**src/rtl/ex_mem_latch.sv**
```systemverilog
// ex_mem_latch: EX->MEM pipeline latch with mul/div stall, skid buffer, branch redirect and timeout flag; defining EX_MEM_FWD_EN adds fwd_valid/fwd_rd/fwd_data bypass outputs
module ex_mem_latch #(
  parameter int DATA_W     = 32,
  parameter int CTRL_W     = 5,
  parameter int RD_W       = 5,
  parameter int MEMCTL_W   = 3,
  parameter int MD_TIMEOUT = 40
) (
  input  logic                clk,
  input  logic                rst_n,
  input  logic                in_valid,
  output logic                in_ready,
  input  logic                is_md,
  input  logic                is_branch,
  input  logic [DATA_W-1:0]   alu_result,
  input  logic                alu_is_zero,
  input  logic                alu_md_ready,
  input  logic [DATA_W-1:0]   br_target,
  input  logic [DATA_W-1:0]   store_data,
  input  logic [RD_W-1:0]     rd_in,
  input  logic [MEMCTL_W-1:0] memctl_in,
  output logic                stall_ex,
  output logic                out_valid,
  input  logic                out_ready,
  output logic [DATA_W-1:0]   out_result,
  output logic [DATA_W-1:0]   out_store,
  output logic [RD_W-1:0]     out_rd,
  output logic [MEMCTL_W-1:0] out_memctl,
  output logic                branch_taken,
  output logic [DATA_W-1:0]   branch_pc,
`ifdef EX_MEM_FWD_EN
  output logic                fwd_valid,
  output logic [RD_W-1:0]     fwd_rd,
  output logic [DATA_W-1:0]   fwd_data,
`endif
  output logic                md_err
);
  localparam int CNT_W = $clog2(MD_TIMEOUT + 1) + (CTRL_W > 0 ? 0 : 1);
  localparam logic [CNT_W-1:0] TMAX = CNT_W'(MD_TIMEOUT);
  typedef enum logic {IDLE, MD_WAIT} state_t;
  state_t               state;
  logic [CNT_W-1:0]     cnt;
  logic                 pending;
  logic [DATA_W-1:0]    skid_result, skid_store;
  logic [RD_W-1:0]      skid_rd;
  logic [MEMCTL_W-1:0]  skid_memctl;
  logic                 slot_free, accept, md_start, md_done, md_skid, drain, taken;
  always_comb begin
    slot_free = !out_valid || out_ready;
    in_ready  = state == IDLE && slot_free && !is_md && !pending;
    accept    = in_valid && in_ready;
    taken     = accept && is_branch && alu_is_zero;
    md_start  = state == IDLE && !pending && in_valid && is_md;
    md_done   = state == MD_WAIT && alu_md_ready && slot_free;
    md_skid   = state == MD_WAIT && alu_md_ready && !slot_free;
    drain     = pending && slot_free;
    stall_ex  = md_start || pending || (state == MD_WAIT && !md_done);
  end
  always_ff @(posedge clk) begin
    if (rst_n) begin
      state        <= IDLE;
      cnt          <= '0;
      pending      <= 1'b0;
      md_err       <= 1'b0;
      out_valid    <= 1'b0;
      out_result   <= '0;
      out_store    <= '0;
      out_rd       <= '0;
      out_memctl   <= '0;
      branch_taken <= 1'b0;
      branch_pc    <= '0;
      skid_result  <= '0;
      skid_store   <= '0;
      skid_rd      <= '0;
      skid_memctl  <= '0;
    end else begin
      if (slot_free) out_valid <= accept || md_done || drain;
      if (accept) begin
        out_result <= alu_result;
        out_store  <= store_data;
        out_rd     <= (is_branch && !alu_is_zero) ? '0 : rd_in;
        out_memctl <= memctl_in;
      end else if (md_done) begin
        out_result <= alu_result;
        out_store  <= store_data;
        out_rd     <= rd_in;
        out_memctl <= memctl_in;
      end else if (drain) begin
        out_result <= skid_result;
        out_store  <= skid_store;
        out_rd     <= skid_rd;
        out_memctl <= skid_memctl;
      end
      if (md_skid) begin
        skid_result <= alu_result;
        skid_store  <= store_data;
        skid_rd     <= rd_in;
        skid_memctl <= memctl_in;
      end
      branch_taken <= taken;
      if (taken) branch_pc <= br_target;
      pending <= md_skid || (pending && !slot_free);
      md_err  <= md_err || (state == MD_WAIT && !alu_md_ready && cnt == TMAX - 1'b1);
      if (md_start) cnt <= '0;
      else if (state == MD_WAIT && cnt != TMAX) cnt <= cnt + 1'b1;
      state <= md_start ? MD_WAIT : (state == MD_WAIT && alu_md_ready) ? IDLE : state;
    end
  end
`ifdef EX_MEM_FWD_EN
  assign fwd_valid = out_valid && |out_rd && !out_memctl[MEMCTL_W-1];
  assign fwd_rd    = out_rd;
  assign fwd_data  = out_result;
`endif
endmodule

```
**config.mk**
```make
export PLATFORM = asap7
export DESIGN_NAME = ex_mem_latch
export DESIGN_NICKNAME = d
export VERILOG_FILES = /design/src/rtl/ex_mem_latch.sv
export SDC_FILE = /design/constraint.sdc
export NUM_CORES = 1
export LEC_CHECK = 0
export BUFFER_PORTS_ARGS = -buffer_cell BUFx4_ASAP7_75t_R
export CAP_MARGIN = 25
export CORE_MARGIN = 1
export CORE_UTILIZATION = 30
export CORNER = TC
export DETAILED_ROUTE_END_ITERATION = 10
export PLACE_DENSITY = 0.54
export SYNTH_ARGS = -nofsm -noshare
export SYNTH_HDL_FRONTEND = slang
export SYNTH_SLANG_ARGS = --single-unit
export TNS_END_PERCENT = 20
```
**constraint.sdc**
```tcl
# times in ps, capacitances in fF
create_clock -name clk -period 750 [get_ports clk]
set_input_delay 37.5 -clock clk [delete_from_list [all_inputs] [get_ports clk]]
set_output_delay 37.5 -clock clk [all_outputs]
set_load 5 [all_outputs]
```
# Word level (Yosys, flattened, before mapping)
# Cells that the tools add are included.
word_totals:
  register_bits: 187
  elab_cells: 70
op_classes:
  n_addsub: 1
  n_eq_ne: 2
  muxes: 15
  n_bitwise: 1
  reduce_logical: 36
ops:
  columns: ["cell", "count"]
  rows:
  - ["$mux 32", 6]
  - ["$mux 5", 4]
  - ["$logic_and 1x1->1", 19]
  - ["$mux 3", 3]
  - ["$logic_not 1->1", 7]
  - ["$logic_or 1x1->1", 7]
  - ["$add 6x1->6 const B", 1]
  - ["$eq 6x6->1 const B", 1]
  - ["$ne 6x6->1 const B", 1]
  - ["$reduce_bool 3->1", 1]
  - ["$mux 1", 2]
  - ["$reduce_bool 2->1", 1]
  - ["$reduce_or 2->1", 1]
  - ["$not 1->1", 1]

# Logic depth before layout (Yosys ltp)
# Gate-level depths: netlist (run 1).
logic_depth:
  word_depth: 8
  ltp_mapped: 9
  depth_no_buf: 5

# Worst setup path before layout (run 1)
# No wires, ideal clock.
synth_path:
  path_type: "register to register"
  startpoint: "register out_valid"
  endpoint: "register out_result[10]"
  setup_ps: 20.4
  arrival_time_ps: 265.9
  required_time_ps: 729.6
  setup_slack_ps: 463.6
  path_stages_with_launch: 9
  path_buffers: 3
  period_less_slack_ps: 286.4
  cell_sequence: "DFFHQNx1 NOR2x1 OR5x1 BUFx3 AND2x4 BUFx12f BUFx12f NAND2x1 AO32x2"
synth_between:
  elab_chain_len: 7
  elab_cells_between_ends: 11
  cone_classes: "2 x mux; 9 x reduce/logical"
synth_rtl:
  columns: ["item", "line", "rtl"]
  rows:
  - ["start: declaration", "23", "output logic out_valid,"]
  - ["start signal: assignment", "77", "if (slot_free) out_valid <= accept || md_done || drain;"]
  - ["$logic_not 1->1 *", "49", "slot_free = !out_valid || out_ready;"]
  - ["$logic_or 1x1->1 *", "49", null]
  - ["$logic_and 1x1->1 (3 in series)", "50", "in_ready = state == IDLE && slot_free && !is_md && !pending;"]
  - ["$logic_and 1x1->1", "51", "accept = in_valid && in_ready;"]
  - ["$reduce_bool 3->1 (no source line) or $mux 32 (tied branches)", null, null]
  - ["end signal: assignment", "79", "out_result <= alu_result;"]
  - ["end signal: assignment", "84", "out_result <= alu_result;"]
  - ["end signal: assignment", "89", "out_result <= skid_result;"]
  - ["end: declaration", "25", "output logic [DATA_W-1:0] out_result,"]
# Every way passes the cells marked *; elsewhere a longest branch is shown, timed or not.
# A chain may end at the register's enable or synchronous reset.

# Final worst setup path (run 1)
layout_path:
  startpoint: "register state"
  endpoint: "register out_store[12]"
layout_between:
  elab_chain_len: 6
  elab_cells_between_ends: 10
  cone_classes: "2 x mux; 1 x bitwise; 7 x reduce/logical"
layout_rtl:
  columns: ["item", "line", "rtl"]
  rows:
  - ["start: declaration", "41", "state_t state;"]
  - ["start signal: assignment", "106", "state <= md_start ? MD_WAIT : (state == MD_WAIT && alu_md_ready) ? IDLE : state;"]
  - ["$not 1->1", "50", null]
  - ["$logic_and 1x1->1 (3 in series)", "50", null]
  - ["$logic_and 1x1->1", "51", null]
  - ["$reduce_bool 3->1 (no source line) or $mux 32 (tied branches)", null, null]
  - ["end signal: assignment", "80", "out_store <= store_data;"]
  - ["end signal: assignment", "85", "out_store <= store_data;"]
  - ["end signal: assignment", "90", "out_store <= skid_store;"]
  - ["end: declaration", "26", "output logic [DATA_W-1:0] out_store,"]
# Several ways; a longest one is shown, not always the timed one.

==> results by group, run 1 <==
Global routing
  • First-pass GRT wire length: 4330 µm
  • Grt ovf: 0
  • Vias in the first global route: 8326
  • Pin count of the biggest net entering global routing: 97
  • Gr usage total: 0.0737

Outcome
  • Status: complete, no violations

Drt
  • DRT antenna net count: 0
  • Drt via density: 6.59
  • M4 wire length: 186 µm
  • Final WL: 2860 µm
  • DR WL M3: 1380 µm
  • Routed wire per std cell: 2.10 µm
  • Routed via count: 8990
  • M2 WL: 1160 µm
  • First DRT Iteration DRCs: 166
  • Highest metal used: M5
  • Residual DRC count: 0
  • Drt first pass iters: 3

Worst setup path
  • Reg-to-reg startpoint: state$_SDFFE_PP0P_
  • Setup crit start kind: flop
  • RR Endpoint: out_store[12]$_SDFFE_PP0P_
  • FF-to-FF path depth: 7
  • Reg2Reg Setup Slack: 237 ps
  • CP required: 822 ps
  • Worst EP arrival: 585 ps
  • Endpoint type of the worst setup path: flop
  • Critical path fanouts, max: 62
  • CP Class: flop to flop

Worst hold path
  • Hold path endpoint: state$_SDFFE_PP0P_
  • Hold depth: 4
  • Hold Path Origin: alu_md_ready
  • Hold WC Path Type: input port to flop

Floorplan
  • # rows: 72
  • Initial Utilization: 0.303
  • Die Y: 21.5 µm
  • Core Box Area: 379 µm²
  • DIE AREA: 464 µm²
  • Die X: 21.5 µm
  • I/O pins: 221

Power and ir drop
  • Clock power share: 0.387
  • Psw: 0.176 mW
  • Power Internal: 0.516 mW
  • Pwr Density: 4480 nW/µm²
  • Switching share of power: 0.254
  • Lkg Pwr: 154 nW
  • Logic pwr share: 0.161
  • Sequential Power Share: 0.452
  • Max IR drop VDD: 0.00164 V

STA
  • Max Fclk: 1.95 GHz
  • # setup viols final: 0
  • Worst slew margin: 0.133
  • TNS Setup: 0 ps
  • Clock Skew: 5.77 ps
  • Period utilization: 0.684
  • Worst slew pin tran: 277 ps
  • RSZ-0062 raised after global routing: false
  • Final Hold Fails: 0
  • Crit path time final: 513 ps
  • Max-slew violations: 0

Synthesis
  • Syn_nets: 974
  • Area of the mapped netlist: 115 µm²
  • FF+latch count, synth: 187
  • Synthesized area per cell: 0.133 µm²
  • Ys Warns: 1
  • Syn Inst Count: 862
  • Distinct cells, synth: 26
  • Sequential share of the synthesized area: 0.476

Clock network
  • TritonCTS Buffers: 17
  • H-tree depth: 4
  • Root Buffer: BUFx4
  • Later-pin clock latency in the skew report: 87 ps
  • CTS tree: done
  • Clk sinks: 187
  • CTS Buffer Depth: 2
  • Clock-pin slew on the worst setup and hold paths: 18 ps

Cells and area
  • Multi-input gate area: 48.2 µm²
  • N_diodes: 0
  • Register area: 54.5 µm²
  • Syn-to-layout area delta: 34.7%
  • Commonest cells after routing, fill and taps aside: BUFx4 (221), DFFHQNx1 (187), NAND2x1 (181)
  • Layout net count: 1319
  • FILL cells: 1861
  • Non-Filler Instances: 1364
  • Commonest non-fill, non-tap cell in the layout: BUFx4
  • Share of layout cells above drive strength 1: 0.484

Place
  • I/O Buffers: 220
  • Cell Count Post-Placement: 1158
  • HPWL Detailed: 1760 µm
  • Final Wtd Congestion: 0.530

Flow run
  • Max cap viols: 0
==> registers in the layout (all words and copies together) (netlist names) <==
register      count
skid_result      32
md_err            1
out_valid         1
out_memctl        3
skid_rd           5
pending           1
out_result       32
skid_memctl       3
branch_taken      1
out_store        32
skid_store       32
out_rd            5
cnt               6
branch_pc        32
state             1
==> cell type report <==
| class | instances | share of cell area |
|---|---|---|
| Timing Repair Buffer | 402 | 0.233 |
| Sequential cell | 187 | 0.353 |
| Clock inverter | 7 | 0.00736 |
| Clock buffer | 25 | 0.0337 |
| Multi-Input combinational cell | 479 | 0.312 |
| Inverter | 120 | 0.0342 |
| Tap cell | 144 | 0.0272 |
==> cells by family (layout without fill, tap and decap cells) <==
logic type | after synthesis | count (layout) | share of synthesized area
AO/OA/AOI/OAI | 267 | 267 | 0.256
XOR/XNOR | 1 | 1 | 0.00140
buffers and inverters | 196 | 554 | 0.104
flip-flops | 187 | 187 | 0.476
AND/OR/NAND/NOR | 211 | 211 | 0.163
==> critical path, stage by stage (launching register included) <==
cell and delay (ps):
DFFHQNx1 84, INVx2 24, OR5x1 86, BUFx3 81, AND2x4 83, BUFx3 72
NAND2x1 23, AO32x1 26
==> through the flow <==
step | util | hold WS (ps) | power, mW | setup WS (ps) | cell area, µm²
2_1_floorplan | - | 52.0 | 0.387 | 464 | 115
3_3_place_gp | 0.357 | 53.6 | 0.420 | 231 | 135
3_5_place_dp | 0.357 | 54.0 | 0.420 | 229 | 135
4_1_cts | 0.397 | 0.160 | 0.693 | 231 | 150
5_1_grt | 0.408 | 0.0494 | 0.710 | 211 | 154
6_report | 0.408 | 6.92 | 0.692 | 237 | 154
==> repair_timing <==
item                      in CTS  in global routing
setup buffers                  0                  0
hold endpoints to repair     176                 56
hold buffers                 118                 56
gates resized for setup        0                  0
==> per-layer routing <==
metal,global-route usage,vias to the layer above
M5,0.0271,0
M4,0.0228,160
M3,0.147,435
M6,0,0
M1,-,3627
M7,0,-
M2,0.164,4768
==> worst max path at each step <==
| stage | cells past startpoint | startpoint | endpoint | slack (ps) |
|---|---|---|---|---|
| CTS | 7 | state$_SDFFE_PP0P_ | out_store[20]$_SDFFE_PP0P_ | 231 |
| finish | 7 | state$_SDFFE_PP0P_ | out_store[12]$_SDFFE_PP0P_ | 237 |
| global route | 7 | state$_SDFFE_PP0P_ | out_store[22]$_SDFFE_PP0P_ | 211 |
| detailed placement | 7 | state$_SDFFE_PP0P_ | out_store[21]$_SDFFE_PP0P_ | 229 |
| global placement | 7 | state$_SDFFE_PP0P_ | out_store[15]$_SDFFE_PP0P_ | 231 |
| floorplan | 8 | out_valid$_SDFFE_PP0P_ | out_result[10]$_SDFFE_PP0P_ | 464 |
==> power groups by stage <==
stage                     sequential, mW  combinational (mW)  clock [mW]
after floorplan                    0.323              0.0636           0
after global placement             0.324              0.0965           0
after detailed placement           0.324              0.0966           0
after CTS                          0.313               0.107       0.273
after global routing               0.313               0.117       0.281
final                              0.313               0.111       0.267
==> synth_stat cells <==
cell type  number  area [µm²]
OA211x2       113        13.2
OR3x1           6       0.525
INVx2           1      0.0583
BUFx12f         4        1.05
INVx1         119        5.21
NAND2x1       181        15.8
OR2x2           2       0.175
BUFx3          12        1.05
AOI21x1         4       0.467
AO32x2         29        3.81
NOR2x1          5       0.437
AO32x1         37        4.32
OA21x2          3       0.306
AND2x2          4       0.350
AO21x1         76        6.65
AO22x2          1       0.146
BUFx6f          3       0.437
XOR2x2          1       0.160
OR4x1           1       0.102
OR5x1           2       0.233
AND2x4          1       0.146
DFFHQNx1      187        54.5
BUFx2          57        4.16
NOR3x1          1       0.160
OAI21x1         4       0.467
AND3x1          8       0.700
Power figures use the tool's default switching activity.
==> inputs of run 2 (changes only) <==
==> constraint.sdc (replaced) <==
# times in ps, capacitances in fF
create_clock -name clk -period 497 [get_ports clk]
set_input_delay 24.85 -clock clk [delete_from_list [all_inputs] [get_ports clk]]
set_output_delay 24.85 -clock clk [all_outputs]
set_load 5 [all_outputs]
==> results by group, run 2 (synthesized netlist as in run 1, its figures left out) <==
Global routing
  • Vias in the first global route: 8715
  • Pin count of the biggest net entering global routing: 112
  • Grt ovf: 0
  • First-pass GRT wire length: 4370 µm
  • Gr usage total: 0.0740

Clock network
  • Root Buffer: BUFx4
  • Clk sinks: 187
  • H-tree depth: 4
  • TritonCTS Buffers: 17
  • Later-pin clock latency in the skew report: 86 ps
  • CTS Buffer Depth: 2
  • Clock-pin slew on the worst setup and hold paths: 18 ps
  • CTS tree: done
  • Resized cells post-CTS: 0

Power and ir drop
  • Pwr Density: 6600 nW/µm²
  • Max IR drop VDD: 0.00235 V
  • Lkg Pwr: 159 nW

STA
  • Period utilization: 0.813
  • Final Hold Fails: 0
  • Clock Skew: 4.86 ps
  • Worst slew margin: 0.324
  • RSZ-0062 raised after global routing: false
  • Max Fclk: 2.47 GHz
  • Max-slew violations: 0
  • Setup WS post-layout: 92.9 ps
  • # setup viols final: 0
  • Worst slew pin tran: 216 ps
  • TNS Setup: 0 ps
  • Crit path time final: 404 ps

Worst setup path
  • Endpoint type of the worst setup path: output pin
  • FF-to-FF path depth: 6
  • CP Cell Sequence: OR3x1 -> BUFx3 -> AO21x1 -> BUFx4
  • CP required: 472 ps
  • Worst EP arrival: 379 ps
  • Reg-to-reg startpoint: state$_SDFFE_PP0P_
  • Slowest cell on crit path: DFFHQNx1
  • CP max stage delay: 81 ps
  • CP Class: flop to output pin
  • RR Endpoint: out_memctl[2]$_SDFFE_PP0P_
  • Critical path fanouts, max: 76
  • Reg2Reg Setup Slack: 108 ps
  • Setup crit start kind: flop
  • Crit path to: stall_ex
  • Setup crit start: state$_SDFFE_PP0P_

Cells and area
  • Commonest non-fill, non-tap cell in the layout: BUFx2
  • Share of layout cells above drive strength 1: 0.504
  • FILL cells: 1887
  • Layout net count: 1371
  • Commonest cells after routing, fill and taps aside: BUFx2 (223), BUFx4 (221), DFFHQNx1 (187)
  • N_diodes: 0
  • Syn-to-layout area delta: 37.9%

Floorplan
  • Die Y: 21.5 µm
  • # rows: 72
  • Core Box Area: 379 µm²
  • Die X: 21.5 µm
  • I/O pins: 221
  • DIE AREA: 464 µm²
  • Initial Utilization: 0.303

Worst hold path
  • Hold WC Path Type: input port to flop

Drt
  • M2 WL: 1140 µm
  • DR WL M3: 1350 µm
  • Routed via count: 9160
  • First DRT Iteration DRCs: 209
  • DRT antenna net count: 0
  • Drt via density: 6.47
  • Final WL: 2830 µm
  • Residual DRC count: 0
  • M4 wire length: 200 µm
  • Drt first pass iters: 4
  • Routed wire per std cell: 2.00 µm

Outcome
  • Status: complete, no violations

Place
  • Final Wtd Congestion: 0.533
  • Pre-CTS WS: 118 ps
  • I/O Buffers: 220
  • HPWL Detailed: 1750 µm

Flow run
  • Max cap viols: 0
==> run 2: cell types whose count changed in the layout (fill, tap and decap cells not counted) <==
cell	before	now
BUFx4f	0	5
INVx5	3	2
CKINVDCx5p33	2	0
BUFx2	176	223
BUFx24	2	3
BUFx10	20	17
BUFx6f	2	5
INVx3	1	2
==> run 2: cell type report <==
cell class                 count  area, µm²  share of cell area
clock buffer                  26       5.34              0.0338
clock inverter                 5      0.467             0.00295
inverter                     120       5.28              0.0334
multi-input combinational    479       48.2               0.305
sequential                   187       54.5               0.345
tap                          144       4.20              0.0266
timing repair buffer         454       40.1               0.254
==> run 2: layer usage <==
layer  share of wire  track usage  up-vias
M1                 -            -     3730
M2              0.40        0.162     4841
M3              0.48        0.149      436
M4             0.071       0.0233      153
M5             0.048       0.0269        0
M6                 0            0        0
M7                 0            0        -
==> run 2: timing repair <==
action	CTS	global route
setup buffers	0	0
endpoints found under the hold margin	187	4
hold buffers	218	4
==> run 2: how the worst min path moves through the flow <==
| stage | from | end | cells after the start |
|---|---|---|---|
| 6_report | rst_n | branch_taken$_SDFF_PP0_ | 4 |
| 5_1_grt | store_data[30] | out_store[30]$_SDFFE_PP0P_ | 4 |
| 4_1_cts | alu_result[1] | out_result[1]$_SDFFE_PP0P_ | 4 |
| 3_5_place_dp | md_err$_SDFF_PP0_ | md_err$_SDFF_PP0_ | 1 |
| 3_3_place_gp | md_err$_SDFF_PP0_ | md_err$_SDFF_PP0_ | 1 |
| 2_1_floorplan | alu_md_ready | state$_SDFFE_PP0P_ | 2 |
==> run 2: per-stage QoR <==
stage          hold WS (ps)  total power [mW]  cell area [µm²]  std cells   util
6_report               5.94              1.04              158       1415  0.417
5_1_grt               0.304              1.07              158       1415  0.417
4_1_cts               0.279              1.05              158       1411  0.416
3_5_place_dp           54.3             0.635              136       1162  0.359
3_3_place_gp           53.6             0.635              136       1162  0.359
2_1_floorplan          41.3             0.584              115        862      -
==> run 2: worst max-delay path: cells and delay by family (launching register included) <==
family          cells  cell delay (ps)
compound gates      1               50
simple gates        1               46
buf+inv             2              109
flops               1               81
==> run 2: report_power, final <==
| part | total, mW | switching [mW] | internal, mW |
|---|---|---|---|
| Combinational | 0.175 | 0.0839 | 0.0909 |
| Sequential | 0.472 | 0.00631 | 0.466 |
| Clock | 0.396 | 0.170 | 0.226 |
==> inputs of run 3 (changes only) <==
==> constraint.sdc (replaced) <==
# times in ps, capacitances in fF
create_clock -name clk -period 400 [get_ports clk]
set_input_delay 20 -clock clk [delete_from_list [all_inputs] [get_ports clk]]
set_output_delay 20 -clock clk [all_outputs]
set_load 5 [all_outputs]
==> results by group, run 3 (synthesized netlist as in run 1, its figures left out) <==
Outcome
  • Status: complete, no violations

Cells and area
  • N_diodes: 0
  • Share of layout cells above drive strength 1: 0.525
  • Layout net count: 1427
  • Post-layout instance area: 162 µm²
  • Commonest cells after routing, fill and taps aside: BUFx2 (268), BUFx4 (221), DFFHQNx1 (187)
  • Utilization after layout: 0.428
  • Non-Filler Instances: 1470
  • FILL cells: 1894
  • Syn-to-layout area delta: 41.4%
  • Commonest non-fill, non-tap cell in the layout: BUFx2

STA
  • Worst slew pin tran: 150 ps
  • Worst slew margin: 0.532
  • Final Hold Fails: 0
  • Max-slew violations: 0
  • TNS Setup: 0 ps
  • Period utilization: 0.888
  • Crit path time final: 355 ps
  • Clock Skew: 5.63 ps
  • RSZ-0062 raised after global routing: false
  • # setup viols final: 0
  • Setup WS post-layout: 45.0 ps
  • Max Fclk: 2.82 GHz
  • Hold_ws: 6.42 ps

Clock network
  • H-tree depth: 4
  • Clk sinks: 187
  • CTS tree: done
  • CTS Buffer Depth: 2
  • Resized cells post-CTS: 0
  • TritonCTS Buffers: 17
  • Later-pin clock latency in the skew report: 87 ps
  • Clock-pin slew on the worst setup and hold paths: 19 ps
  • Root Buffer: BUFx4

Global routing
  • Vias in the first global route: 8969
  • Grt ovf: 0
  • First-pass GRT wire length: 4570 µm
  • Gr usage total: 0.0781
  • Pin count of the biggest net entering global routing: 112

Place
  • HPWL Detailed: 1850 µm
  • I/O Buffers: 220
  • Pre-CTS WS: 69.3 ps
  • Placement Cell Area: 137 µm²
  • Cell Count Post-Placement: 1174
  • Final Wtd Congestion: 0.540

Drt
  • DRT antenna net count: 0
  • Final WL: 3010 µm
  • Routed wire per std cell: 2.05 µm
  • Routed via count: 9596
  • First DRT Iteration DRCs: 277
  • Drt first pass iters: 3
  • Drt via density: 6.53
  • Residual DRC count: 0

Floorplan
  • Die X: 21.5 µm
  • # rows: 72
  • Die Y: 21.5 µm
  • I/O pins: 221
  • DIE AREA: 464 µm²
  • Core Box Area: 379 µm²
  • Initial Utilization: 0.303

Worst hold path
  • Hold Path Origin: store_data[28]
  • Hold WC Path Type: input port to flop

Worst setup path
  • Setup crit start: state$_SDFFE_PP0P_
  • CP Class: flop to output pin
  • Reg-to-reg startpoint: out_valid$_SDFFE_PP0P_
  • Worst Path Buf+Inv: 3
  • Endpoint type of the worst setup path: output pin
  • CP max stage delay: 57 ps
  • Worst EP arrival: 335 ps
  • CP Cell Sequence: BUFx3 -> OR3x1 -> BUFx6f -> AO21x1 -> BUFx4
  • Critical path fanouts, max: 76
  • Slowest cell on crit path: DFFHQNx1
  • Setup crit start kind: flop
  • CP required: 380 ps
  • CP top delay family: buffers and inverters

Power and ir drop
  • Pwr Density: 7930 nW/µm²
  • Max IR drop VDD: 0.00248 V
  • Lkg Pwr: 164 nW
  • Pwr Total: 1.28 mW

Flow run
  • Max cap viols: 0
run 3: worst reg2reg max path, stage by stage (launching register included):
cell,delay [ps]
DFFHQNx1,61
NOR2x1,25
OR5x1,65
OR3x1,39
BUFx6f,35
NAND2x1,59
OA211x2,30
BUFx2,19
run 3: cell type report:
class | count | area (µm²) | share of cell area
flip-flops and latches | 187 | 54.5 | 0.336
well taps | 144 | 4.20 | 0.0259
repair buffers | 510 | 44.5 | 0.275
clock inverters | 2 | 0.175 | 0.00108
inverters | 120 | 5.28 | 0.0326
multi-input cells | 479 | 48.2 | 0.297
clock buffers | 28 | 5.23 | 0.0323
run 3: where the power goes:
group          switching [mW]  total, mW  internal [mW]
clock                   0.202      0.469          0.267
combinational           0.109      0.229          0.120
sequential            0.00750      0.587          0.579
run 3: path summary, 6_finish.rpt:
path | end | slack [ps] | cells past startpoint
worst min register to register | out_result[2]$_SDFFE_PP0P_ | 63 | 2
worst max register to register | branch_pc[9]$_SDFFE_PP0P_ | 54 | 7
worst min-delay path | skid_store[28]$_SDFFE_PP0P_ | 6 | 4
worst max-delay path | stall_ex | 45 | 5
run 3: layer usage:
layer  track usage  routed length, µm  vias up
M7               0                  0        -
M6               0                  0        0
M5          0.0252                140        2
M4          0.0260                213      163
M3           0.154               1420      473
M2           0.176               1240     5117
M1               -                  -     3841
run 3: timing repair:
item,4_1_cts,5_1_grt
setup buffers,0,0
endpoints found under the hold margin,187,42
hold buffers,224,42
